This run uses the ASAP7 PDK with modified .lib files. The gates' delay, capacitance and power values were changed, so the results differ from those of the original ASAP7. The other PDK files (.lef, .gds, wire RC) are unchanged.

==> src/rtl/hazard_stall_controller_pkg.sv <==
// Shared types for the ID-stage hazard/stall controller.
//   reg_addr_t    : register address at the default architectural width
//   hazard_ctrl_t : the four pipeline-control enables, bundled so the decoder
//                   and the pipeline registers use one type
//   CTRL_*        : the four control words the controller can produce
package hazard_stall_controller_pkg;

  localparam int DFLT_REG_ADDR_W = 5;

  typedef logic [DFLT_REG_ADDR_W-1:0] reg_addr_t;

  typedef struct packed {
    logic pc_write;
    logic fetch_write;
    logic make_bubble;
    logic flush_if_id;
  } hazard_ctrl_t;

  // Full pipeline hold: nothing advances, nothing is squashed.
  localparam hazard_ctrl_t CTRL_FREEZE = '{pc_write: 1'b0, fetch_write: 1'b0,
                                           make_bubble: 1'b0, flush_if_id: 1'b0};
  // Redirect: fetch the new target, squash IF/ID and the ID instruction.
  localparam hazard_ctrl_t CTRL_FLUSH  = '{pc_write: 1'b1, fetch_write: 1'b1,
                                           make_bubble: 1'b1, flush_if_id: 1'b1};
  // Load-use stall: hold PC and IF/ID, send a bubble into EX.
  localparam hazard_ctrl_t CTRL_STALL  = '{pc_write: 1'b0, fetch_write: 1'b0,
                                           make_bubble: 1'b1, flush_if_id: 1'b0};
  // Normal flow.
  localparam hazard_ctrl_t CTRL_RUN    = '{pc_write: 1'b1, fetch_write: 1'b1,
                                           make_bubble: 1'b0, flush_if_id: 1'b0};

endpackage

==> src/rtl/hazard_stall_controller_if.sv <==
// Bundle of the hazard controller's pipeline-side signals.
//   master : the pipeline side (drives EX/ID state, memory busy, branch, clear;
//            receives the enables and the stall counter)
//   slave  : the hazard controller
interface hazard_stall_controller_if #(
  parameter int REG_ADDR_W = 5,
  parameter int CNT_W      = 16
);

  logic                  id_ex_mem_read;
  logic [REG_ADDR_W-1:0] id_ex_rd;
  logic [REG_ADDR_W-1:0] id_rs1;
  logic [REG_ADDR_W-1:0] id_rs2;
  logic                  id_uses_rs1;
  logic                  id_uses_rs2;
  logic                  branch_taken;
  logic                  dmem_busy;
  logic                  cnt_clear;
  logic                  pc_write;
  logic                  fetch_write;
  logic                  make_bubble;
  logic                  flush_if_id;
  logic [CNT_W-1:0]      stall_cycles;

  modport master (
    output id_ex_mem_read, id_ex_rd, id_rs1, id_rs2, id_uses_rs1, id_uses_rs2,
           branch_taken, dmem_busy, cnt_clear,
    input  pc_write, fetch_write, make_bubble, flush_if_id, stall_cycles
  );

  modport slave (
    input  id_ex_mem_read, id_ex_rd, id_rs1, id_rs2, id_uses_rs1, id_uses_rs2,
           branch_taken, dmem_busy, cnt_clear,
    output pc_write, fetch_write, make_bubble, flush_if_id, stall_cycles
  );

endinterface

==> src/rtl/hazard_stall_controller_load_scoreboard.sv <==
// Load-latency scoreboard: remembers loads that have left EX but whose data
// is not yet forwardable, and reports whether an ID source register depends
// on a pending load (either the load now in EX or a scoreboard entry).
//   clk, reset_n   : clock, asynchronous active-low reset
//   ex_load_i      : instruction in EX is a load
//   ex_rd_i        : destination of the instruction in EX
//   hold_i         : data memory busy, scoreboard holds
//   rs1_i, rs2_i   : ID source registers
//   match_rs1_o/2_o: source depends on a pending load
module hazard_stall_controller_load_scoreboard #(
  parameter int LOAD_LATENCY = 1,
  parameter int REG_ADDR_W   = 5
) (
  input  logic                  clk,
  input  logic                  reset_n,
  input  logic                  ex_load_i,
  input  logic [REG_ADDR_W-1:0] ex_rd_i,
  input  logic                  hold_i,
  input  logic [REG_ADDR_W-1:0] rs1_i,
  input  logic [REG_ADDR_W-1:0] rs2_i,
  output logic                  match_rs1_o,
  output logic                  match_rs2_o
);

  localparam int DEPTH = LOAD_LATENCY - 1;

  if (LOAD_LATENCY < 1 || LOAD_LATENCY > 4) begin : g_bad_latency
    $error("LOAD_LATENCY must be in 1..4");
  end

  logic sb_hit_rs1;
  logic sb_hit_rs2;

  // x0 never creates a dependency, whatever the scoreboard holds.
  function automatic logic reg_match(input logic [REG_ADDR_W-1:0] r,
                                     input logic                  ex_load,
                                     input logic [REG_ADDR_W-1:0] ex_rd,
                                     input logic                  sb_hit);
    return (r != '0) && ((ex_load && (ex_rd == r)) || sb_hit);
  endfunction

  if (DEPTH > 0) begin : g_sb
    logic [DEPTH-1:0]      vld_q, vld_d;
    logic [REG_ADDR_W-1:0] rd_q [DEPTH];
    logic [REG_ADDR_W-1:0] rd_d [DEPTH];

    always_comb begin
      vld_d = vld_q;
      rd_d  = rd_q;
      if (!hold_i) begin
        // A load to x0 enters as invalid so it can never match.
        vld_d[0] = ex_load_i && (ex_rd_i != '0);
        rd_d[0]  = ex_rd_i;
        for (int k = 1; k < DEPTH; k++) begin
          vld_d[k] = vld_q[k-1];
          rd_d[k]  = rd_q[k-1];
        end
      end
    end

    always_ff @(posedge clk or negedge reset_n) begin
      if (!reset_n) begin
        vld_q <= '0;
        for (int k = 0; k < DEPTH; k++) rd_q[k] <= '0;
      end else begin
        vld_q <= vld_d;
        rd_q  <= rd_d;
      end
    end

    always_comb begin
      sb_hit_rs1 = 1'b0;
      sb_hit_rs2 = 1'b0;
      for (int k = 0; k < DEPTH; k++) begin
        if (vld_q[k] && (rd_q[k] == rs1_i)) sb_hit_rs1 = 1'b1;
        if (vld_q[k] && (rd_q[k] == rs2_i)) sb_hit_rs2 = 1'b1;
      end
    end
  end else begin : g_no_sb
    // Single-cycle latency: only the load currently in EX can conflict.
    logic unused_sb_inputs;
    assign unused_sb_inputs = &{1'b0, clk, reset_n, hold_i};
    assign sb_hit_rs1 = 1'b0;
    assign sb_hit_rs2 = 1'b0;
  end

  assign match_rs1_o = reg_match(rs1_i, ex_load_i, ex_rd_i, sb_hit_rs1);
  assign match_rs2_o = reg_match(rs2_i, ex_load_i, ex_rd_i, sb_hit_rs2);

endmodule

==> src/rtl/hazard_stall_controller.sv <==
// ID-stage hazard and stall controller. Produces PC / IF/ID / ID/EX control
// from the load-use check, data-memory freeze and taken-branch redirect, and
// counts load-use stall cycles in a saturating counter.
//   clk, reset_n : clock, asynchronous active-low reset
//   bus (slave)  : EX/ID hazard inputs, dmem_busy, branch_taken, cnt_clear in;
//                  pc_write, fetch_write, make_bubble, flush_if_id,
//                  stall_cycles out
module hazard_stall_controller
  import hazard_stall_controller_pkg::*;
#(
  parameter int REG_ADDR_W   = 5,
  parameter int LOAD_LATENCY = 1,
  parameter int CNT_W        = 16
) (
  input  logic                     clk,
  input  logic                     reset_n,
  hazard_stall_controller_if.slave bus
);

  logic             match_rs1;
  logic             match_rs2;
  logic             load_use;
  hazard_ctrl_t     ctrl;
  logic [CNT_W-1:0] cnt_q, cnt_d;

  hazard_stall_controller_load_scoreboard #(
    .LOAD_LATENCY (LOAD_LATENCY),
    .REG_ADDR_W   (REG_ADDR_W)
  ) u_scoreboard (
    .clk         (clk),
    .reset_n     (reset_n),
    .ex_load_i   (bus.id_ex_mem_read),
    .ex_rd_i     (bus.id_ex_rd),
    .hold_i      (bus.dmem_busy),
    .rs1_i       (bus.id_rs1),
    .rs2_i       (bus.id_rs2),
    .match_rs1_o (match_rs1),
    .match_rs2_o (match_rs2)
  );

  // Unused sources must not stall: the field may hold arbitrary bits.
  assign load_use = (bus.id_uses_rs1 && match_rs1) ||
                    (bus.id_uses_rs2 && match_rs2);

  always_comb begin
    ctrl = CTRL_RUN;
    if (!reset_n) begin
      ctrl = CTRL_STALL;
    end else if (bus.dmem_busy) begin
      ctrl = CTRL_FREEZE;
    end else if (bus.branch_taken) begin
      // The ID instruction is squashed, so its load-use hazard is moot.
      ctrl = CTRL_FLUSH;
    end else if (load_use) begin
      ctrl = CTRL_STALL;
    end
  end

  assign bus.pc_write    = ctrl.pc_write;
  assign bus.fetch_write = ctrl.fetch_write;
  assign bus.make_bubble = ctrl.make_bubble;
  assign bus.flush_if_id = ctrl.flush_if_id;

  always_comb begin
    cnt_d = cnt_q;
    if (bus.cnt_clear) begin
      cnt_d = '0;
    end else if (load_use && !bus.dmem_busy && !bus.branch_taken &&
                 (cnt_q != {CNT_W{1'b1}})) begin
      cnt_d = cnt_q + 1'b1;
    end
  end

  always_ff @(posedge clk or negedge reset_n) begin
    if (!reset_n) cnt_q <= '0;
    else          cnt_q <= cnt_d;
  end

  assign bus.stall_cycles = cnt_q;

endmodule

==> src/flat_wrapper.sv <==
// flat-port wrapper written by rule: the top's interface ports become plain ports
module hazard_stall_controller_flat import hazard_stall_controller_pkg::*;
#(
  parameter int REG_ADDR_W   = 5,
  parameter int LOAD_LATENCY = 1,
  parameter int CNT_W        = 16
)
  (clk, reset_n, bus_id_ex_mem_read, bus_id_ex_rd, bus_id_rs1, bus_id_rs2, bus_id_uses_rs1, bus_id_uses_rs2, bus_branch_taken, bus_dmem_busy, bus_cnt_clear, bus_pc_write, bus_fetch_write, bus_make_bubble, bus_flush_if_id, bus_stall_cycles);
  hazard_stall_controller_if #(.REG_ADDR_W(REG_ADDR_W), .CNT_W(CNT_W)) bus_i ();
  input  logic clk;
  input  logic reset_n;
  input wire logic [$bits(bus_i.id_ex_mem_read)-1:0] bus_id_ex_mem_read;
  input wire logic [$bits(bus_i.id_ex_rd)-1:0] bus_id_ex_rd;
  input wire logic [$bits(bus_i.id_rs1)-1:0] bus_id_rs1;
  input wire logic [$bits(bus_i.id_rs2)-1:0] bus_id_rs2;
  input wire logic [$bits(bus_i.id_uses_rs1)-1:0] bus_id_uses_rs1;
  input wire logic [$bits(bus_i.id_uses_rs2)-1:0] bus_id_uses_rs2;
  input wire logic [$bits(bus_i.branch_taken)-1:0] bus_branch_taken;
  input wire logic [$bits(bus_i.dmem_busy)-1:0] bus_dmem_busy;
  input wire logic [$bits(bus_i.cnt_clear)-1:0] bus_cnt_clear;
  output wire logic [$bits(bus_i.pc_write)-1:0] bus_pc_write;
  output wire logic [$bits(bus_i.fetch_write)-1:0] bus_fetch_write;
  output wire logic [$bits(bus_i.make_bubble)-1:0] bus_make_bubble;
  output wire logic [$bits(bus_i.flush_if_id)-1:0] bus_flush_if_id;
  output wire logic [$bits(bus_i.stall_cycles)-1:0] bus_stall_cycles;
  assign bus_i.id_ex_mem_read = bus_id_ex_mem_read;
  assign bus_i.id_ex_rd = bus_id_ex_rd;
  assign bus_i.id_rs1 = bus_id_rs1;
  assign bus_i.id_rs2 = bus_id_rs2;
  assign bus_i.id_uses_rs1 = bus_id_uses_rs1;
  assign bus_i.id_uses_rs2 = bus_id_uses_rs2;
  assign bus_i.branch_taken = bus_branch_taken;
  assign bus_i.dmem_busy = bus_dmem_busy;
  assign bus_i.cnt_clear = bus_cnt_clear;
  assign bus_pc_write = bus_i.pc_write;
  assign bus_fetch_write = bus_i.fetch_write;
  assign bus_make_bubble = bus_i.make_bubble;
  assign bus_flush_if_id = bus_i.flush_if_id;
  assign bus_stall_cycles = bus_i.stall_cycles;
  hazard_stall_controller #(.REG_ADDR_W(REG_ADDR_W), .LOAD_LATENCY(LOAD_LATENCY), .CNT_W(CNT_W)) u_core (.clk(clk), .reset_n(reset_n), .bus(bus_i));
endmodule
==> config.mk <==
export PLATFORM = asap7
export DESIGN_NAME = hazard_stall_controller_flat
export DESIGN_NICKNAME = d
export VERILOG_FILES = /design/src/rtl/hazard_stall_controller_pkg.sv /design/src/rtl/hazard_stall_controller_if.sv /design/src/rtl/hazard_stall_controller_load_scoreboard.sv /design/src/rtl/hazard_stall_controller.sv /design/src/flat_wrapper.sv
export SDC_FILE = /design/constraint.sdc
export NUM_CORES = 1
export LEC_CHECK = 0
export ABC_AREA = 1
export BUFFER_PORTS_ARGS = -buffer_cell BUFx2_ASAP7_75t_R
export CAP_MARGIN = 15
export CORE_MARGIN = 1.5
export CORE_UTILIZATION = 50
export CORNER = WC
export CTS_CLUSTER_SIZE = 25
export DETAILED_ROUTE_END_ITERATION = 10
export PLACE_DENSITY = 0.86
export SKIP_LAST_GASP = 1
export SYNTH_ARGS = -nofsm -noshare
export SYNTH_HDL_FRONTEND = slang
export SYNTH_HIERARCHICAL = 1
export SYNTH_MINIMUM_KEEP_SIZE = 0
export SYNTH_SLANG_ARGS = --single-unit
export WC_NLDM_LIB_FILES = /design/modified/asap7sc7p5t_AO_RVT_SS_nldm_211120.lib /design/modified/asap7sc7p5t_INVBUF_RVT_SS_nldm_220122.lib /design/modified/asap7sc7p5t_OA_RVT_SS_nldm_211120.lib /design/modified/asap7sc7p5t_SIMPLE_RVT_SS_nldm_211120.lib /design/modified/asap7sc7p5t_SEQ_RVT_SS_nldm_220123.lib
==> constraint.sdc <==
# times in ps, capacitances in fF
create_clock -name clk -period 320 [get_ports clk]
set_input_delay 80 -clock clk [delete_from_list [all_inputs] [get_ports clk]]
set_output_delay 80 -clock clk [all_outputs]
set_load 1 [all_outputs]
==> asap7_excerpts/config.mk <==
# From asap7/config.mk (excerpt)
# The design's config.mk overrides what is set with ?=.
export DONT_USE_CELLS          = *x1p*_ASAP7* *xp*_ASAP7*
export DONT_USE_CELLS          += SDF* ICG*
export PLACE_DENSITY ?= 0.60
export MIN_ROUTING_LAYER       ?= M2
export MIN_CLK_ROUTING_LAYER   ?= M4
export MAX_ROUTING_LAYER       ?= M7
==> asap7_excerpts/tech.lef <==
# From asap7/lef/asap7_tech_1x_201209.lef (excerpt)
LAYER M1
  TYPE ROUTING ;
  DIRECTION VERTICAL ;
  PITCH 0.036 ;
  WIDTH 0.018 ;
END M1
LAYER M2
  TYPE ROUTING ;
  DIRECTION HORIZONTAL ;
  WIDTH 0.018 ;
  PITCH 0.045 0.036 ;
END M2
LAYER M3
  TYPE ROUTING ;
  DIRECTION VERTICAL ;
  PITCH 0.036 ;
  WIDTH 0.018 ;
END M3
LAYER M4
  TYPE ROUTING ;
  DIRECTION HORIZONTAL ;
  PITCH 0.048 ;
  WIDTH 0.024 ;
END M4
LAYER M5
  TYPE ROUTING ;
  DIRECTION VERTICAL ;
  PITCH 0.048 ;
  WIDTH 0.024 ;
END M5
LAYER M6
  TYPE ROUTING ;
  DIRECTION HORIZONTAL ;
  PITCH 0.064 ;
  WIDTH 0.032 ;
END M6
LAYER M7
  TYPE ROUTING ;
  DIRECTION VERTICAL ;
  PITCH 0.064 ;
  WIDTH 0.032 ;
  TYPE ROUTING ;
  DIRECTION VERTICAL ;
END M7
# From asap7/lef/asap7sc7p5t_28_R_1x_220121a.lef (excerpt)
SITE asap7sc7p5t
  CLASS CORE ;
  SIZE 0.054 BY 0.270 ;
END asap7sc7p5t
==> asap7_excerpts/setRC.tcl <==
# From asap7/setRC.tcl (excerpt)
# kohm/um and fF/um, for estimates until the routed wires are extracted.
set_layer_rc -layer M2 -resistance 4.62311E-02 -capacitance 1.84542E-01
set_layer_rc -layer M3 -resistance 3.63251E-02 -capacitance 1.53955E-01
set_layer_rc -layer M4 -resistance 2.03083E-02 -capacitance 1.89434E-01
set_layer_rc -layer M5 -resistance 1.93005E-02 -capacitance 1.71593E-01
set_layer_rc -layer M6 -resistance 1.18619E-02 -capacitance 1.76146E-01
set_layer_rc -layer M7 -resistance 1.25311E-02 -capacitance 1.47030E-01
set_wire_rc -signal -resistance 3.23151E-02 -capacitance 1.73323E-01
set_wire_rc -clock -resistance 5.13971E-02 -capacitance 1.44549E-01
==> asap7_excerpts/modified/cells.lib <==
/* Modified .lib (not the original ASAP7 values) */
/* An excerpt, not the whole library; the values are the modified ones that the flow read. It holds,
   for a selection of cell families, the type with the most total area after synthesis (run 1). Some
   cells of the worst setup path after layout (run 1) are included. Some of that path's arcs have
   their delay table, with only the index points near the path's slews and loads. Where several
   tables fit an arc's edges, the slowest sets its delay; tables that set no delay on this path are
   left out. Further tables are examples, with their first few index points only. Units and nominal
   conditions, the same in each file, are given once. Everything else is left out. */
/* /design/modified/asap7sc7p5t_AO_RVT_SS_nldm_211120.lib (modified) */
library (asap7sc7p5t_AO_RVT_SS_nldm_211120) {
  delay_model : table_lookup;
  capacitive_load_unit (1,ff);
  leakage_power_unit : "1pW";
  time_unit : "1ps";
  voltage_unit : "1V";
  nom_voltage : 0.63;
  lu_table_template (delay_template_7x7_x1) {
    variable_1 : input_net_transition;
    variable_2 : total_output_net_capacitance;
  }
  power_lut_template (power_template_7x7_x1) {
    variable_1 : input_transition_time;
    variable_2 : total_output_net_capacitance;
  }
  cell (AOI211x1_ASAP7_75t_R) {
    area : 0.17496;
    pin (Y) {
      direction : output;
      function : "(!A1 * !B * !C) + (!A2 * !B * !C)";
      timing () {
        related_pin : "C";
        timing_sense : negative_unate;
        timing_type : combinational;
        when : "(!A1 * A2 * !B)";
        cell_rise (delay_template_7x7_x1) {
          index_1 ("10, 20");
          index_2 ("0.72, 1.44");
          values ( \
            "13.1035, 17.818", \
            "14.7783, 19.5459" \
          );
        }
      }
    }
    pin (A1) {
      direction : input;
      capacitance : 0.623799;
    }
    pin (A2) {
      direction : input;
      capacitance : 0.691147;
    }
    pin (B) {
      direction : input;
      capacitance : 0.672495;
    }
    pin (C) {
      direction : input;
      capacitance : 0.741615;
    }
  }
  cell (AOI21x1_ASAP7_75t_R) {
    area : 0.11664;
    leakage_power () {
      value : 1736.42;
    }
    pin (Y) {
      direction : output;
      function : "(!A1 * !B) + (!A2 * !B)";
      internal_power () {
        related_pin : "B";
        when : "(!A1 * !A2)";
        rise_power (power_template_7x7_x1) {
          index_1 ("5, 10");
          index_2 ("0.36, 0.72, 1.44");
          values ( \
            "0.23075, 0.233575, 0.236324", \
            "0.226773, 0.228272, 0.232161" \
          );
        }
      }
    }
    pin (A1) {
      direction : input;
      capacitance : 0.844149;
    }
    pin (A2) {
      direction : input;
      capacitance : 0.725989;
    }
    pin (B) {
      direction : input;
      capacitance : 0.874407;
    }
  }
}
/* /design/modified/asap7sc7p5t_INVBUF_RVT_SS_nldm_220122.lib (modified) */
library (asap7sc7p5t_INVBUF_RVT_SS_nldm_211120) {
  lu_table_template (delay_template_7x7_x1) {
    variable_1 : input_net_transition;
    variable_2 : total_output_net_capacitance;
  }
  cell (BUFx6f_ASAP7_75t_R) {
    area : 0.1458;
    leakage_power () {
      value : 3564.36;
    }
    pin (Y) {
      direction : output;
      function : "A";
      timing () {
        related_pin : "A";
        timing_sense : positive_unate;
        timing_type : combinational;
        cell_fall (delay_template_7x7_x1) {
          index_1 ("5, 10, 20, 40, 80");
          index_2 ("2.88, 5.76");
          values ( \
            "23.9034, 27.3529", \
            "25.8316, 29.216", \
            "29.3844, 32.8364", \
            "36.4026, 39.8781", \
            "46.7371, 50.474" \
          );
        }
      }
    }
    pin (A) {
      direction : input;
      capacitance : 1.00732;
    }
  }
  cell (INVx1_ASAP7_75t_R) {
    area : 0.04374;
    leakage_power () {
      value : 749.587;
    }
    pin (Y) {
      direction : output;
      function : "!A";
      timing () {
        related_pin : "A";
        timing_sense : negative_unate;
        timing_type : combinational;
        cell_rise (delay_template_7x7_x1) {
          index_1 ("5, 10, 20");
          index_2 ("0.72, 1.44");
          values ( \
            "7.45202, 10.9675", \
            "8.77913, 12.3188", \
            "11.4075, 15.0216" \
          );
        }
      }
    }
    pin (A) {
      direction : input;
      capacitance : 0.428287;
    }
  }
}
/* /design/modified/asap7sc7p5t_OA_RVT_SS_nldm_211120.lib (modified) */
library (asap7sc7p5t_OA_RVT_SS_nldm_211120) {
  lu_table_template (delay_template_7x7_x1) {
    variable_1 : input_net_transition;
    variable_2 : total_output_net_capacitance;
  }
  cell (OA211x2_ASAP7_75t_R) {
    area : 0.11664;
    pin (Y) {
      direction : output;
      function : "(A1 * B * C) + (A2 * B * C)";
      timing () {
        related_pin : "A2";
        timing_sense : positive_unate;
        timing_type : combinational;
        cell_fall (delay_template_7x7_x1) {
          index_1 ("10, 20");
          index_2 ("1.44, 2.88");
          values ( \
            "37.0048, 41.5304", \
            "38.8151, 43.33" \
          );
        }
      }
    }
    pin (A1) {
      direction : input;
      capacitance : 0.393691;
    }
    pin (A2) {
      direction : input;
      capacitance : 0.418821;
    }
    pin (B) {
      direction : input;
      capacitance : 0.3175;
    }
    pin (C) {
      direction : input;
      capacitance : 0.326386;
    }
  }
  cell (OAI21x1_ASAP7_75t_R) {
    area : 0.11664;
    leakage_power () {
      value : 1890.12;
    }
    pin (Y) {
      direction : output;
      function : "(!A1 * !A2) + (!B)";
    }
    pin (A1) {
      direction : input;
      capacitance : 0.894569;
    }
    pin (A2) {
      direction : input;
      capacitance : 0.760699;
    }
    pin (B) {
      direction : input;
      capacitance : 1.01578;
    }
  }
}
/* /design/modified/asap7sc7p5t_SIMPLE_RVT_SS_nldm_211120.lib (modified) */
library (asap7sc7p5t_SIMPLE_RVT_SS_nldm_211120) {
  lu_table_template (delay_template_7x7_x1) {
    variable_1 : input_net_transition;
    variable_2 : total_output_net_capacitance;
  }
  power_lut_template (power_template_7x7_x1) {
    variable_1 : input_transition_time;
    variable_2 : total_output_net_capacitance;
  }
  cell (AND2x2_ASAP7_75t_R) {
    area : 0.08748;
    leakage_power () {
      value : 2439.14;
    }
    pin (Y) {
      direction : output;
      function : "(A * B)";
      timing () {
        related_pin : "A";
        timing_sense : positive_unate;
        timing_type : combinational;
        cell_fall (delay_template_7x7_x1) {
          index_1 ("5, 10, 20, 40");
          index_2 ("1.44, 2.88");
          values ( \
            "22.017, 25.5202", \
            "23.2069, 26.7148", \
            "25.8286, 29.3448", \
            "31.3104, 34.8134" \
          );
        }
      }
    }
    pin (A) {
      direction : input;
      capacitance : 0.407221;
    }
    pin (B) {
      direction : input;
      capacitance : 0.446253;
    }
  }
  cell (NAND2x1_ASAP7_75t_R) {
    area : 0.08748;
    leakage_power () {
      value : 724.129;
    }
    pin (Y) {
      direction : output;
      function : "(!A) + (!B)";
      timing () {
        related_pin : "A";
        timing_sense : negative_unate;
        timing_type : combinational;
        cell_fall (delay_template_7x7_x1) {
          index_1 ("10, 20, 40");
          index_2 ("0.72, 1.44");
          values ( \
            "9.02415, 11.4439", \
            "11.012, 13.5797", \
            "13.7447, 16.8221" \
          );
        }
      }
      internal_power () {
        related_pin : "B";
        rise_power (power_template_7x7_x1) {
          index_1 ("5, 10");
          index_2 ("0.72, 1.44");
          values ( \
            "0.147092, 0.151693", \
            "0.141051, 0.146812" \
          );
        }
      }
    }
    pin (A) {
      direction : input;
      capacitance : 0.739919;
    }
    pin (B) {
      direction : input;
      capacitance : 0.739555;
    }
  }
  cell (NOR2x1_ASAP7_75t_R) {
    area : 0.08748;
    leakage_power () {
      value : 919.72;
    }
    pin (Y) {
      direction : output;
      function : "(!A * !B)";
      timing () {
        related_pin : "A";
        timing_sense : negative_unate;
        timing_type : combinational;
        cell_rise (delay_template_7x7_x1) {
          index_1 ("5, 10");
          index_2 ("0.72, 1.44, 2.88");
          values ( \
            "12.6897, 16.9213, 25.2921", \
            "14.1749, 18.4379, 26.8431" \
          );
        }
      }
    }
    pin (A) {
      direction : input;
      capacitance : 0.940205;
    }
    pin (B) {
      direction : input;
      capacitance : 0.955654;
    }
  }
  cell (OR2x2_ASAP7_75t_R) {
    area : 0.08748;
    leakage_power () {
      value : 1331.15;
    }
    pin (Y) {
      direction : output;
      function : "(A) + (B)";
      timing () {
        related_pin : "A";
        timing_sense : positive_unate;
        timing_type : combinational;
        cell_rise (delay_template_7x7_x1) {
          index_1 ("5, 10, 20");
          index_2 ("1.44, 2.88, 5.76");
          values ( \
            "16.963, 20.4134, 26.6584", \
            "18.1875, 21.6347, 27.8993", \
            "20.5077, 23.946, 30.1956" \
          );
        }
      }
    }
    pin (A) {
      direction : input;
      capacitance : 0.491955;
    }
    pin (B) {
      direction : input;
      capacitance : 0.506294;
    }
  }
  cell (TIEHIx1_ASAP7_75t_R) {
    area : 0.04374;
    leakage_power () {
      value : 0.688397;
    }
    pin (H) {
      direction : output;
      function : "1";
    }
  }
  cell (XNOR2x2_ASAP7_75t_R) {
    area : 0.16038;
    pin (Y) {
      direction : output;
      function : "(A * B) + (!A * !B)";
      timing () {
        related_pin : "B";
        timing_sense : negative_unate;
        timing_type : combinational;
        when : "!A";
        cell_rise (delay_template_7x7_x1) {
          index_1 ("10, 20, 40");
          index_2 ("1.44, 2.88");
          values ( \
            "27.1675, 30.4147", \
            "29.0042, 32.2464", \
            "32.4913, 35.739" \
          );
        }
      }
    }
    pin (A) {
      direction : input;
      capacitance : 0.84806;
    }
    pin (B) {
      direction : input;
      capacitance : 0.807264;
    }
  }
  cell (XOR2x2_ASAP7_75t_R) {
    area : 0.16038;
    leakage_power () {
      value : 2501.56;
    }
    pin (Y) {
      direction : output;
      function : "(A * !B) + (!A * B)";
    }
    pin (A) {
      direction : input;
      capacitance : 0.79642;
    }
    pin (B) {
      direction : input;
      capacitance : 0.847087;
    }
  }
}
/* /design/modified/asap7sc7p5t_SEQ_RVT_SS_nldm_220123.lib (modified) */
library (asap7sc7p5t_SEQ_RVT_SS_nldm_220123) {
  lu_table_template (delay_template_7x7) {
    variable_1 : input_net_transition;
    variable_2 : total_output_net_capacitance;
  }
  power_lut_template (passive_power_template_7x1) {
    variable_1 : input_transition_time;
  }
  cell (DFFASRHQNx1_ASAP7_75t_R) {
    area : 0.37908;
    leakage_power () {
      value : 2322.55;
    }
    pin (QN) {
      direction : output;
      function : "IQN";
      timing () {
        related_pin : "CLK";
        timing_sense : non_unate;
        timing_type : rising_edge;
        cell_rise (delay_template_7x7) {
          index_1 ("5, 10, 20");
          index_2 ("0.72, 1.44, 2.88");
          values ( \
            "51.2795, 56.8085, 65.9766", \
            "52.5321, 58.071, 67.2365", \
            "55.0606, 60.6048, 69.7714" \
          );
        }
      }
    }
    pin (CLK) {
      direction : input;
      capacitance : 0.342846;
      internal_power () {
        when : "(!D * !RESETN * !SETN * !QN)";
        rise_power (passive_power_template_7x1) {
          index_1 ("5, 10");
          values ( \
            "0.203777, 0.202268" \
          );
        }
      }
    }
    pin (D) {
      direction : input;
      capacitance : 0.416971;
    }
    pin (RESETN) {
      direction : input;
      capacitance : 0.55618;
    }
    pin (SETN) {
      direction : input;
      capacitance : 0.810864;
    }
    ff (IQN,IQNN) {
      clear : "!SETN";
      clocked_on : "CLK";
      next_state : "!D";
      preset : "!RESETN";
    }
  }
}
(results with the modified .lib)
# Word level (Yosys, flattened, before mapping)
# Index checks and enable logic that the tools add are counted.
# W data, S select, Z words.
word_totals:
  in_bits: 23
  wordCells: 26
  output_inout_bits: 20
  register_bits: 16
classes:
  n_eq_ne: 3
  reduce_logical: 15
  n_addsub: 1
  n_mux: 6
op_table:
  columns: ["cell", "n"]
  rows:
  - ["$mux W16", 2]
  - ["$add A16 B1 Y16 const B", 1]
  - ["$mux W4", 4]
  - ["$ne A16 B16 Y1 const B", 1]
  - ["$eq A5 B5 Y1", 2]
  - ["$reduce_bool A5 Y1", 2]
  - ["$logic_and A1 B1 Y1", 9]
  - ["$logic_not A1 Y1", 2]
  - ["$reduce_bool A2 Y1", 1]
  - ["$logic_or A1 B1 Y1", 1]

# Depth between registers and ports, before layout
# Gate-level depths: netlist (run 1).
depth:
  depth_word: 10
  depth_mapped: 12

# Modules after synthesis
# The synthesis (run 1) kept the hierarchy.
modules_own_cells:
  columns: ["module", "cells_each", "seq_area_each_um2", "area_per_inst_um2", "n_inst"]
  rows:
  - ["hazard_stall_controller", 168, 6.065, 20.951, 1]
  - ["hazard_stall_controller_load_scoreboard", 27, 0.000, 3.135, 1]

# Worst setup path before layout (run 1)
# No wires, ideal clock.
synth_path:
  kind: "input to output"
  start: "input port bus_id_ex_rd[2]"
  end: "output port bus_pc_write"
  required_time_ps: 240.0
  path_slack_ps: -19.4
  arrival_time_ps: 259.4
  path_buffers: 2
  cell_stages: 8
  path_cell_list: "XNOR2x2 -> NAND3x1 -> AOI211x1 -> NAND2x1 -> AND2x2 -> OA211x2 -> BUFx2 -> BUFx2"
synth_via:
  elab_chain_cells: 9
  word_cells_on_any_way: 13
  classes_between: "eq/ne (2); mux (4); reduce/logical (7)"
synth_rtl:
  columns: ["item", "line", "rtl"]
  rows:
  - ["from (decl)", "flat_wrapper.sv:13", "input wire logic [$bits(bus_i.id_ex_rd)-1:0] bus_id_ex_rd;"]
  - ["$eq A5 B5 Y1", "hazard_stall_controller_load_scoreboard.sv:39", "return (r != '0) && ((ex_load && (ex_rd == r)) || sb_hit);"]
  - ["$logic_and A1 B1 Y1 (2 in series)", "hazard_stall_controller_load_scoreboard.sv:39", null]
  - ["named net u_core.match_rs1", "hazard_stall_controller.sv:20", "logic match_rs1;"]
  - ["$logic_and A1 B1 Y1", "hazard_stall_controller.sv:42", "assign load_use = (bus.id_uses_rs1 && match_rs1) ||"]
  - ["$logic_or A1 B1 Y1", "hazard_stall_controller.sv:42", null]
  - ["$mux W4", "hazard_stall_controller.sv:54", "end else if (load_use) begin"]
  - ["$mux W4", "hazard_stall_controller.sv:51", "end else if (bus.branch_taken) begin"]
  - ["$mux W4", "hazard_stall_controller.sv:49", "end else if (bus.dmem_busy) begin"]
  - ["$mux W4", "hazard_stall_controller.sv:47", "if (!reset_n) begin"]
  - ["to (decl)", "flat_wrapper.sv:21", "output wire logic [$bits(bus_i.pc_write)-1:0] bus_pc_write;"]
# The timed path passes the listed nets, and every way through them passes these cells.

# Worst setup path after layout (run 1)
layout_path:
  start: "input port bus_id_rs1[1]"
  end: "output port bus_pc_write"
layout_via:
  elab_chain_cells: 9
  word_cells_on_any_way: 10
  classes_between: "eq/ne (1); mux (4); reduce/logical (5)"
layout_rtl:
  columns: ["item", "line", "rtl"]
  rows:
  - ["from (decl)", "flat_wrapper.sv:14", "input wire logic [$bits(bus_i.id_rs1)-1:0] bus_id_rs1;"]
  - ["$eq A5 B5 Y1", "hazard_stall_controller_load_scoreboard.sv:39", null]
  - ["$logic_and A1 B1 Y1", "hazard_stall_controller_load_scoreboard.sv:39", null]
  - ["$logic_and A1 B1 Y1 *", "hazard_stall_controller_load_scoreboard.sv:39", null]
  - ["named net u_core.match_rs1", "hazard_stall_controller.sv:20", null]
  - ["$logic_and A1 B1 Y1 *", "hazard_stall_controller.sv:42", null]
  - ["$logic_or A1 B1 Y1 *", "hazard_stall_controller.sv:42", null]
  - ["$mux W4 *", "hazard_stall_controller.sv:54", null]
  - ["$mux W4 *", "hazard_stall_controller.sv:51", null]
  - ["$mux W4 *", "hazard_stall_controller.sv:49", null]
  - ["$mux W4 *", "hazard_stall_controller.sv:47", null]
# The timed path passes the listed nets; every way through them passes the cells marked *.

# Cells and area after synthesis (run 1), for the excerpt's cell types
synth_cells_by_type:
  columns: ["cell_type", "n", "area_um2"]
  rows:
  - ["DFFASRHQNx1", 16, 6.065]
  - ["NAND2x1", 39, 3.412]
  - ["AOI21x1", 15, 1.750]
  - ["NOR2x1", 19, 1.662]
  - ["INVx1", 31, 1.356]
  - ["OAI21x1", 11, 1.283]
  - ["XOR2x2", 6, 0.962]
  - ["XNOR2x2", 4, 0.642]
  - ["BUFx6f", 4, 0.583]
  - ["AOI211x1", 3, 0.525]
  - ["OR2x2", 4, 0.350]
  - ["OA211x2", 1, 0.117]
  - ["AND2x2", 1, 0.087]
  - ["TIEHIx1", 1, 0.044]
  - ["other types (10)", 40, 5.249]
  - ["total", 195, 24.086]

# Slew, load and delay along the final worst setup path (run 1)
# With extracted wires. A load is pins plus wire; the timer also models wire resistance, so a delay can differ from the table's value at that load.
layout_path_start:
  kind: "input to output"
  input_arrival_ps: 80.0
layout_path_arcs:
  columns: ["cell_type", "pins", "edges", "wire_delay_in_ps", "input_transition_ps", "fanout", "output_load_fF", "cell_delay_ps"]
  rows:
  - ["BUFx6f", "A->Y", "fall->fall", 0.1, 0.5, 2, 2.38, 21.5]
  - ["XNOR2x2", "B->Y", "fall->rise", 0.1, 11.5, 1, 1.37, 27.2]
  - ["NAND2x1", "A->Y", "rise->fall", 0.3, 11.9, 1, 1.26, 11.1]
  - ["AOI211x1", "C->Y", "fall->rise", 0.3, 12.5, 1, 0.75, 13.7]
  - ["NAND2x1", "A->Y", "rise->fall", 0.0, 20.1, 2, 1.07, 12.3]
  - ["AND2x2", "A->Y", "fall->fall", 0.1, 11.6, 2, 1.09, 22.8]
  - ["OA211x2", "A2->Y", "fall->fall", 0.1, 10.1, 2, 2.27, 39.5]
  - ["BUFx6f", "A->Y", "fall->fall", 0.3, 21.3, 1, 1.14, 27.7]
layout_capture:
  arrival_time_ps: 257.2
  required_time_ps: 240.0
  path_slack_ps: -17.2

(results with the modified .lib)
==> impl_results.md, run 1 <==
* Final Hold Viols at 0
* I/O Buffers at 42
* Area of the multi-input gates at 15.64 um2
* Max Slew Vio Count at 0
* Switch Pwr at 0.02230 mW
* TritonCTS buffer count at 3
* Final nets at 294
* Clock buffer depth at 2
* WL/cell at 1.602 um
* Worst vdd ir at 831.7 uV
* Die Width at 9.940 um
* Crit path DAT at 257 ps
* Ranking of synthesized cells by area: DFFASRHQNx1, NAND2x1, NAND3x1, AOI21x1, NOR2x1
* Register area at 6.065 um2
* GP Congestion at 0.5104
* Clock sink count at 16
* Worst setup SP type: primary input
* IO Count at 43
* Final Util at 69.31%
* Logic pwr share at 35.0%
* Lkg Pwr at 287.3 nW
* Post-DRT Antenna Nets at 0
* N_diodes at 0
* Total power at 0.06876 mW
* Via-per-instance ratio at 5.956
* Yosys reg bits at 16
* Clk pin slew, worst setup/hold paths at 40 ps
* Routed wire length at 511 um
* Layout cell share with drive strength beyond 1 at 36.06%
* Drt drc at 0
* Yosys warning total at 34
* Min cycle time layout at 337.2 ps
* Skew-Pair Late Insertion Delay at 62 ps
* DR iter-0 viols at 0
* Max-cap violations at 0
* Sequential power share at 34.6%
* RSZ-0062 raised after global routing: true
* Vias at 1900
* Post-CTS Hold Buffers at 0
* Status: finished with violations
* Top cell type's share of synthesized area at 25.18%
* Period utilisation layout at 105.4%
* Max FFs per register at 16
* Die H at 9.940 um
* Clock Power Share at 30.4%
* WP data required at 240 ps
* Slew headroom at 51.62%
* Core footprint at 46.66 um2
* Synthesized area per cell at 0.1235 um2
* Fin area at 32.34 um2
* Setup skew after layout at 4.181 ps
* TritonCTS clock tree: done
* Rows at 25
* Post-Syn Instances at 195
* FMAX at 2.965 GHz
* Failing checks: negative setup slack
* Vias in the first global route at 1791
* Final Setup Violations at 3
* Post-DP HPWL at 408.8 um
* Post-route setup slack at -17.21 ps
* Total gr overflow at 0
* CTS root buf: BUFx2
* Critical path peak fanout at 2
* Leading area contributor after synthesis: DFFASRHQNx1
* Power density cells at 2126 mW/mm2
* Switching fraction of total power at 32.43%
* Placed Area at 30.15 um2
* Initial core utilization at 51.62%
* Mapped Area at 24.09 um2
* Overall Global Routing Usage at 6.226%
* First-pass GRT wire length at 803 um
* P&R area growth vs syn at 34.26%
* Type of the worst setup path: primary input to output port
* Critical Path Sink Type: output port
* Largest net degree at the start of global routing at 17
* Die area at 98.80 um2
* Internal Power at 0.04618 mW
* Pre-antenna DRT Iters at 1
* Clock H-tree levels at 1
* Distinct cells, synth at 24
* HP Class: flip-flop to flip-flop
* Fill cell count at 238
* Worst slew pin tran at 154.8 ps
* Sequential cell area fraction in the yosys report at 25.18%
==> layout by cell type, fill, tap and decap left out, drive strengths merged <==
master / netlist / routed
AOI211: 3 / 3
XNOR2: 7 / 7
OAI21: 11 / 11
DFFASRHQN: 16 / 16
XOR2: 6 / 6
OR2: 4 / 4
TIEHI: 1 / 16
OA211: 1 / 1
NAND3: 14 / 14
NAND2: 43 / 43
AO21: 3 / 3
AOI21: 15 / 15
OA21: 1 / 1
AOI22: 1 / 1
NOR2: 24 / 24
OR3: 3 / 3
BUF: 7 / 66
INV: 34 / 34
AND2: 1 / 1
==> cell families after synthesis <==
logic type | count (synthesis) | synth area share (%)
AOI/OAI and AO/OA | 35 | 17.37
xor gates and xnor gates | 13 | 8.838
buffers and inverters | 41 | 9.685
DFF | 16 | 25.18
other | 1 | 0.1816
and+or+nand+nor | 89 | 38.74
==> cells in the mapped netlist <==
cell type / instances
AND2x2: 1
AO21x1: 3
AOI211x1: 3
AOI21x1: 15
AOI22x1: 1
BUFx2: 3
BUFx6f: 4
DFFASRHQNx1: 16
INVx1: 31
INVx2: 3
NAND2x1: 39
NAND2x2: 4
NAND3x1: 14
NOR2x1: 19
NOR2x2: 5
OA211x2: 1
OA21x2: 1
OAI21x1: 11
OR2x2: 4
OR3x1: 3
TIEHIx1: 1
XNOR2x1: 3
XNOR2x2: 4
XOR2x2: 6
==> critical path, cell delays in order <==
cell and delay (ps):
BUFx6f 21, XNOR2x2 27, NAND2x1 11, AOI211x1 14, NAND2x1 12, AND2x2 23, OA211x2 40, BUFx6f 28
==> final cells by class <==
cell class | count | area share, %
inverters | 34 | 5.005
flip-flops and latches | 16 | 18.76
repair buffers | 63 | 20.51
well taps | 50 | 4.509
clock buffers | 3 | 0.6763
tie cells | 16 | 2.164
multi-input cells | 137 | 48.38
==> per-stage QoR <==
| step | TNS (ps) | hold WS (ps) | worst slack, ps | instances |
|---|---|---|---|---|
| global route | -64.68 | 63.93 | -22.27 | 319 |
| floorplan | -9.505 | 59.45 | -9.505 | 210 |
| detailed placement | -328.9 | 63.42 | -28.83 | 313 |
| CTS | -40.08 | 62.23 | -15.51 | 318 |
| global placement | -250.5 | 63.25 | -25.38 | 313 |
| finish | -45.85 | 62.30 | -17.21 | 319 |
==> power groups by stage <==
stage | clock, mW | sequential, mW | combinational (mW)
after detailed placement | 0 | 0.0246 | 0.0184
after global placement | 0 | 0.0246 | 0.0181
after CTS | 0.0208 | 0.0238 | 0.0219
after global routing | 0.0221 | 0.0238 | 0.0251
after floorplan | 0 | 0.0246 | 0.0110
final | 0.0209 | 0.0238 | 0.0241
==> repair_timing <==
item,in CTS,in global routing
pin swaps,18,19
setup buffers,2,1
gates resized for setup,42,11
setup endpoints to repair,3,3
cloned,0,0
==> path summary, 6_finish.rpt <==
path,startpoint,end,slack [ps],cells after the start
worst max-delay path,bus_id_rs1[1],bus_pc_write,-17,8
worst min-delay path,u_core/bus.stall_cycles[2]$_DFFE_PN0P_,u_core/bus.stall_cycles[2]$_DFFE_PN0P_,62,1
worst max register to register,u_core/bus.stall_cycles[9]$_DFFE_PN0P_,u_core/bus.stall_cycles[2]$_DFFE_PN0P_,23,6
worst min register to register,u_core/bus.stall_cycles[2]$_DFFE_PN0P_,u_core/bus.stall_cycles[2]$_DFFE_PN0P_,62,1
max in group asynchronous,reset_n,u_core/bus.stall_cycles[0]$_DFFE_PN0P_,235,2
min in group asynchronous,reset_n,u_core/bus.stall_cycles[6]$_DFFE_PN0P_,63,2
==> routing by layer <==
metal	global-route usage (%)	routed length [um]	up-vias
M1	-	-	730
M2	12.58	183	1039
M3	13.29	266	98
M4	1.767	32	33
M5	2.426	29	0
M6	0	0	0
M7	0	0	-
(Power assumes the default switching activity.)
==> inputs of run 2 (changes only) <==
--- a/config.mk
+++ b/config.mk
@@ -6,6 +6,7 @@
 export NUM_CORES = 1
 export LEC_CHECK = 0
 export ABC_AREA = 1
+export ABC_CLOCK_PERIOD_IN_PS = 290
 export BUFFER_PORTS_ARGS = -buffer_cell BUFx2_ASAP7_75t_R
 export CAP_MARGIN = 15
 export CORE_MARGIN = 1.5
@@ -14,6 +15,7 @@
 export CTS_CLUSTER_SIZE = 25
 export DETAILED_ROUTE_END_ITERATION = 10
 export PLACE_DENSITY = 0.86
+export REMOVE_ABC_BUFFERS = 1
 export SKIP_LAST_GASP = 1
 export SYNTH_ARGS = -nofsm -noshare
 export SYNTH_HDL_FRONTEND = slang
==> constraint.sdc (replaced) <==
# times in ps, capacitances in fF
create_clock -name clk -period 290 [get_ports clk]
set_input_delay 72.5 -clock clk [delete_from_list [all_inputs] [get_ports clk]]
set_output_delay 72.5 -clock clk [all_outputs]
set_load 1 [all_outputs]
(results with the modified .lib)
==> run 2 against run 1 <==
  * The flow still finishes with violations (negative setup slack)
  * Power increased by 26%
  * Critical path type unchanged
  * Non-clock buffer count rose by 27
  * Worst hold slack got worse by 9.6 ps
  * Global-route usage up 0.56 points
  * First-iteration DRC count grew 9
  * Die area is the same
==> impl_results.md, run 2 (synthesized netlist as in run 1, its figures left out) <==
* Status: finished with violations
* Failing checks: negative setup slack
* Clock sink count at 16
* Type of the worst setup path: primary input to output port
* Post-route setup slack at -30.70 ps
* Initial core utilization at 51.62%
* Grt M2 use at 12.56%
* Clock buffer depth at 2
* Worst slew pin tran at 111.2 ps
* WP data required at 218 ps
* Lkg Pwr at 354.8 nW
* TritonCTS clock tree: done
* Power density cells at 2445 mW/mm2
* Overall Global Routing Usage at 6.789%
* Commonest non-fill, non-tap cell in the layout: BUFx3
* Vias at 1969
* Largest net degree at the start of global routing at 17
* Clock Power Share at 39.8%
* GR peak layer: M3
* Post-CTS Hold Buffers at 0
* M4 Track Usage GR at 1.602%
* Worst hold slack at 52.75 ps
* RSZ-0062 raised after global routing: true
* Reg2Reg Setup Slack at 6 ps
* FMAX at 3.118 GHz
* Max-cap violations at 0
* Switching fraction of total power at 30.33%
* Post-DP HPWL at 423.6 um
* Critical path peak fanout at 3
* Period utilisation layout at 110.6%
* Worst setup SP type: primary input
* Logic pwr share at 30.0%
* Post-DRT Antenna Nets at 0
* Slew headroom at 65.25%
* Internal Power at 0.06000 mW
* Drt drc at 0
* I/O Buffers at 42
* Routed wire length at 582 um
* Max FFs per register at 16
* Die Width at 9.940 um
* Most frequent cells in the layout: BUFx3, NAND2x1, INVx1
* WL/cell at 1.677 um
* Final nets at 321
* Crit path DAT at 248 ps
* Max Slew Vio Count at 0
* P&R area growth vs syn at 47.10%
* Core footprint at 46.66 um2
* Critical path startpoint: bus_id_ex_rd[4]
* Vias in the first global route at 1935
* Die H at 9.940 um
* Die area at 98.80 um2
* N_diodes at 0
* Final Setup Violations at 3
* TritonCTS buffer count at 3
* Via-per-instance ratio at 5.674
* Min cycle time layout at 320.7 ps
* DR iter-0 viols at 9
* Setup skew after layout at 5.461 ps
* Final Hold Viols at 0
* Total gr overflow at 0
* Crit path to: bus_fetch_write
* IO Count at 43
* Pre-antenna DRT Iters at 3
* Global routing usage on M3 at 15.27%
* HP Class: primary input to async pin
* CTS root buf: BUFx2
* Reg-to-reg critical path startpoint: u_core/bus.stall_cycles[8]$_DFFE_PN0P_
* Rows at 25
* Critical Path Sink Type: output port
* Clock H-tree levels at 1
* RR Endpoint: u_core/bus.stall_cycles[6]$_DFFE_PN0P_
* Clk pin slew, worst setup/hold paths at 45 ps
* Skew-Pair Late Insertion Delay at 65 ps
* Worst vdd ir at 1062 uV
* Switch Pwr at 0.02628 mW
* First-pass GRT wire length at 866 um
* GP Congestion at 0.5060
* Total power at 0.08663 mW
* Layout cell share with drive strength beyond 1 at 45.45%
* Sequential power share at 30.3%
* Cells on worst reg2reg path at 8
-- run 2: cell types whose count changed in the layout (fill, tap and decap cells not counted), sizes merged --
cell  delta
BUF     +28
-- run 2: worst max-delay path, stage by stage --
cell,delay (ps)
BUFx4f,22
INVx3,9
AOI22x1,14
NAND3x1,12
AOI211x1,16
NAND2x1,13
AND2x2,23
OA211x2,39
BUFx6f,27
-- run 2: power by group through the flow --
stage | combinational (mW) | sequential [mW] | clock (mW)
after floorplan | 0.0103 | 0.0271 | 0
after global placement | 0.0200 | 0.0271 | 0
after detailed placement | 0.0203 | 0.0271 | 0
after CTS | 0.0240 | 0.0262 | 0.0348
after global routing | 0.0272 | 0.0262 | 0.0363
final | 0.0260 | 0.0262 | 0.0345
-- run 2: layout make-up --
type	instances	area, um2
flip-flops and latches	16	6.065
well taps	50	1.458
tie cells	16	0.6998
multi-input cells	137	15.70
repair buffers	90	9.360
fillers	210	11.23
inverters	34	1.750
clock buffers	4	0.3937
-- run 2: repair_timing --
item,4_1_cts,5_1_grt
pin swaps,17,20
setup buffers,13,19
resized for setup,43,33
cloned,0,0
endpoints found under the setup margin,14,30
-- run 2: routing by layer --
metal  wire, um  share of wire (%)
M2          184                 32
M3          327                 56
M4           31                5.3
M5           38                6.5
M6            0                  0
M7            0                  0
-- run 2: worst min-delay path by stage --
stage / from / endpoint / slack [ps]
floorplan: reset_n / u_core/bus.stall_cycles[0]$_DFFE_PN0P_ / 53
global placement: u_core/bus.stall_cycles[2]$_DFFE_PN0P_ / u_core/bus.stall_cycles[2]$_DFFE_PN0P_ / 63
detailed placement: u_core/bus.stall_cycles[2]$_DFFE_PN0P_ / u_core/bus.stall_cycles[2]$_DFFE_PN0P_ / 63
CTS: reset_n / u_core/bus.stall_cycles[11]$_DFFE_PN0P_ / 54
global route: reset_n / u_core/bus.stall_cycles[11]$_DFFE_PN0P_ / 53
finish: reset_n / u_core/bus.stall_cycles[11]$_DFFE_PN0P_ / 53
-- run 2: through the flow --
step	util [%]	instance area [um2]	instances	setup slack [ps]	TNS, ps
4_1_cts	70.81	33.04	332	-30.67	-202.0
3_5_place_dp	65.38	30.50	317	-43.02	-730.6
6_report	75.94	35.43	347	-30.70	-84.93
3_3_place_gp	65.38	30.50	317	-40.24	-639.8
2_1_floorplan	-	23.94	203	-6.456	-18.70
5_1_grt	75.94	35.43	347	-37.12	-107.9
==> inputs of run 3 (changes only) <==
--- a/config.mk
+++ b/config.mk
@@ -14,12 +14,10 @@
 export CORNER = WC
 export CTS_CLUSTER_SIZE = 25
 export DETAILED_ROUTE_END_ITERATION = 10
-export PLACE_DENSITY = 0.86
+export PLACE_DENSITY = 0.87
 export REMOVE_ABC_BUFFERS = 1
 export SKIP_LAST_GASP = 1
 export SYNTH_ARGS = -nofsm -noshare
 export SYNTH_HDL_FRONTEND = slang
-export SYNTH_HIERARCHICAL = 1
-export SYNTH_MINIMUM_KEEP_SIZE = 0
 export SYNTH_SLANG_ARGS = --single-unit
 export WC_NLDM_LIB_FILES = /design/modified/asap7sc7p5t_AO_RVT_SS_nldm_211120.lib /design/modified/asap7sc7p5t_INVBUF_RVT_SS_nldm_220122.lib /design/modified/asap7sc7p5t_OA_RVT_SS_nldm_211120.lib /design/modified/asap7sc7p5t_SIMPLE_RVT_SS_nldm_211120.lib /design/modified/asap7sc7p5t_SEQ_RVT_SS_nldm_220123.lib
(results with the modified .lib)
==> run 3 against run 2 <==
  * The flow still finishes with violations (negative setup slack)
  * First-iteration DRC count increased to 3.8 times the previous value
  * Routed wire length grew 6.0%
  * Sequential share of layout area about the same
  * Clock power down 2%
  * Critical path type unchanged
  * Critical endpoint unchanged
==> impl_results.md, run 3 <==
* Post-DP HPWL at 418.7 um
* Drt drc at 0
* P&R area growth vs syn at 50.77%
* Post-CTS Hold Buffers at 0
* Clk pin slew, worst setup/hold paths at 42 ps
* Post-route setup slack at -32.49 ps
* Clock H-tree levels at 1
* Buf/Inv on CP at 3
* Lkg Pwr at 366.8 nW
* Skew-Pair Late Insertion Delay at 64 ps
* Most frequent cells in the layout: BUFx3, INVx1, AOI21x1
* Slowest cell on crit path: XNOR2x2
* Yosys warning total at 1
* Max Slew Vio Count at 0
* Largest family of logic cells by synthesized area: simple AND/OR/NAND/NOR gates
* Yosys reg bits at 16
* Overall Global Routing Usage at 6.950%
* GP Congestion at 0.5025
* Layout cell share with drive strength beyond 1 at 50.51%
* IO Count at 43
* Setup WS pre-CTS at -40.30 ps
* Die H at 9.862 um
* Worst slew pin tran at 95.72 ps
* CP delay by family, top: buffers and inverters
* Post-synthesis simple-gate area fraction at 31.83%
* WL/cell at 1.799 um
* Pre-antenna DRT Iters at 2
* Crit-path cells: BUFx4f, XNOR2x2, NAND2x1, AOI211x1, INVx1, AO21x1, AND3x1, BUFx3
* WP data required at 218 ps
* FMAX at 3.101 GHz
* DR iter-0 viols at 34
* Ys flop type: DFFASRHQNx1
* TritonCTS clock tree: done
* Top cell type's share of synthesized area at 25.76%
* Type of the worst setup path: primary input to output port
* Synthesized area per cell at 0.1226 um2
* Max-cap violations at 0
* Final nets at 319
* HP Class: primary input to flip-flop
* Failing checks: negative setup slack
* Clock buffer depth at 2
* Most common cell in the netlist: INVx1
* Period utilisation layout at 111.2%
* Compound-Gate Fraction of Synth Area at 21.98%
* Sequential cell area fraction in the yosys report at 25.76%
* Critical path startpoint: bus_id_ex_rd[2]
* Routed wire length at 617 um
* Commonest non-fill, non-tap cell in the layout: BUFx3
* Post-synth ARST share at 100.0%
* Vias in the first global route at 1885
* Die Width at 9.862 um
* Most instantiated cells after synthesis: INVx1, NAND2x1, AOI21x1
* Worst vdd ir at 1244 uV
* Rows at 24
* Reg-to-reg critical path startpoint: u_core.bus.stall_cycles[3]$_DFFE_PN0P_
* Final Util at 80.52%
* Final Hold Viols at 0
* N_diodes at 0
* Min cycle time layout at 322.5 ps
* Leading area contributor after synthesis: DFFASRHQNx1
* Initial core utilization at 53.41%
* RSZ-0062 raised after global routing: true
* First-pass GRT wire length at 873 um
* Critical path peak fanout at 3
* Hold_sp: bus_cnt_clear
* Critical Path Sink Type: output port
* Via-per-instance ratio at 5.927
* Worst hold slack at 40.86 ps
* Worst setup SP type: primary input
* Clock sink count at 16
* Max FFs per register at 16
* I/O Buffers at 42
* CP peak stage delay at 33 ps
* Distinct cells, synth at 29
* Total gr overflow at 0
* Ranking of synthesized cells by area: DFFASRHQNx1, NAND2x1, AOI21x1, INVx1, NAND3x2
* CTS root buf: BUFx2
* Post-Syn Instances at 192
* Status: finished with violations
* Setup skew after layout at 4.452 ps
* Vias at 2033
* Post-DRT Antenna Nets at 0
* Final Setup Violations at 18
* Mapped Area at 23.55 um2
* Die area at 97.26 um2
* Power density cells at 3016 mW/mm2
* Slew headroom at 70.09%
* Largest net degree at the start of global routing at 17
* TritonCTS buffer count at 3
* Xor and xnor area share after synthesis at 7.492%
* Adder-cell share of the synthesized area at 0%
* Crit path DAT at 250 ps
* Core footprint at 44.09 um2
[run 3: cell types whose count changed after synthesis, sizes merged, moves of 4 or more]
cell,before,now
NOR2,24,11
INV,34,47
AOI21,15,22
OAI21,11,6
NAND3,14,10
NAND2,43,33
AO21,3,10
[run 3: metal layers]
layer | routed length, um | GRT usage, % | vias up
M1 | - | - | 778
M5 | 26 | 2.439 | 0
M6 | 0 | 0 | 0
M4 | 67 | 1.861 | 31
M7 | 0 | 0 | -
M3 | 331 | 15.68 | 148
M2 | 191 | 13.35 | 1076
[run 3: worst paths after layout]
| kind | to | slack (ps) | cells after the start |
|---|---|---|---|
| hold / removal | u_core.bus.stall_cycles[11]$_DFFE_PN0P_ | 41 | 2 |
| setup / recovery | bus_fetch_write | -32 | 8 |
| min in group asynchronous | u_core.bus.stall_cycles[8]$_DFFE_PN0P_ | 52 | 2 |
| hold reg to reg | u_core.bus.stall_cycles[1]$_DFFE_PN0P_ | 74 | 2 |
| max in group asynchronous | u_core.bus.stall_cycles[15]$_DFFE_PN0P_ | 216 | 2 |
| setup reg to reg | u_core.bus.stall_cycles[10]$_DFFE_PN0P_ | -17 | 10 |
[run 3: stage by stage]
stage,total power [mW],cells,TNS (ps),instance area [um2]
3_5_place_dp,0.06345,315,-480.8,30.12
2_1_floorplan,0.04858,201,-135.3,23.50
5_1_grt,0.1108,343,-453.3,35.50
4_1_cts,0.1022,331,-188.2,33.37
6_report,0.1071,343,-227.1,35.50
3_3_place_gp,0.06284,315,-422.1,30.12
[run 3: cells by family (layout without fill, tap and decap cells)]
kind of cell,count (synthesis),count (layout)
other,1,16
AO/OA/AOI/OAI,45,45
buffers and inverters,53,141
flip-flops,16,16
AND/OR/NAND/NOR,66,66
XOR/XNOR,11,11
[run 3: timing repair]
| action | 4_1_cts | 5_1_grt |
|---|---|---|
| setup buffers | 13 | 12 |
| endpoints found under the setup margin | 15 | 26 |
| resized for setup | 56 | 24 |
| pin swaps | 17 | 12 |
[run 3: where the power goes]
| part | internal (mW) | switching (mW) | leakage (nW) |
|---|---|---|---|
| registers | 0.0300 | 0.000978 | 17.6 |
| clock network | 0.0189 | 0.0148 | 3.86 |
| logic | 0.0238 | 0.0182 | 345 |
| total | 0.0727 | 0.0340 | 367 |
[run 3: cell type report]
class                   count  area, um2
clock buffers               4     0.3937
fillers                   174      8.588
inverters                  47      2.493
multi-input cells         122      15.09
flip-flops and latches     16      6.065
well taps                  48      1.400
tie cells                  16     0.6998
repair buffers             90      9.360
[run 3: worst reg2reg max path, delay by kind of cell (launching register included)]
family / cells / stage delay [ps]
AND/OR/NAND/NOR: 6 / 103
flip-flops: 1 / 75
buffers and inverters: 2 / 61
AO/OA/AOI/OAI: 2 / 49
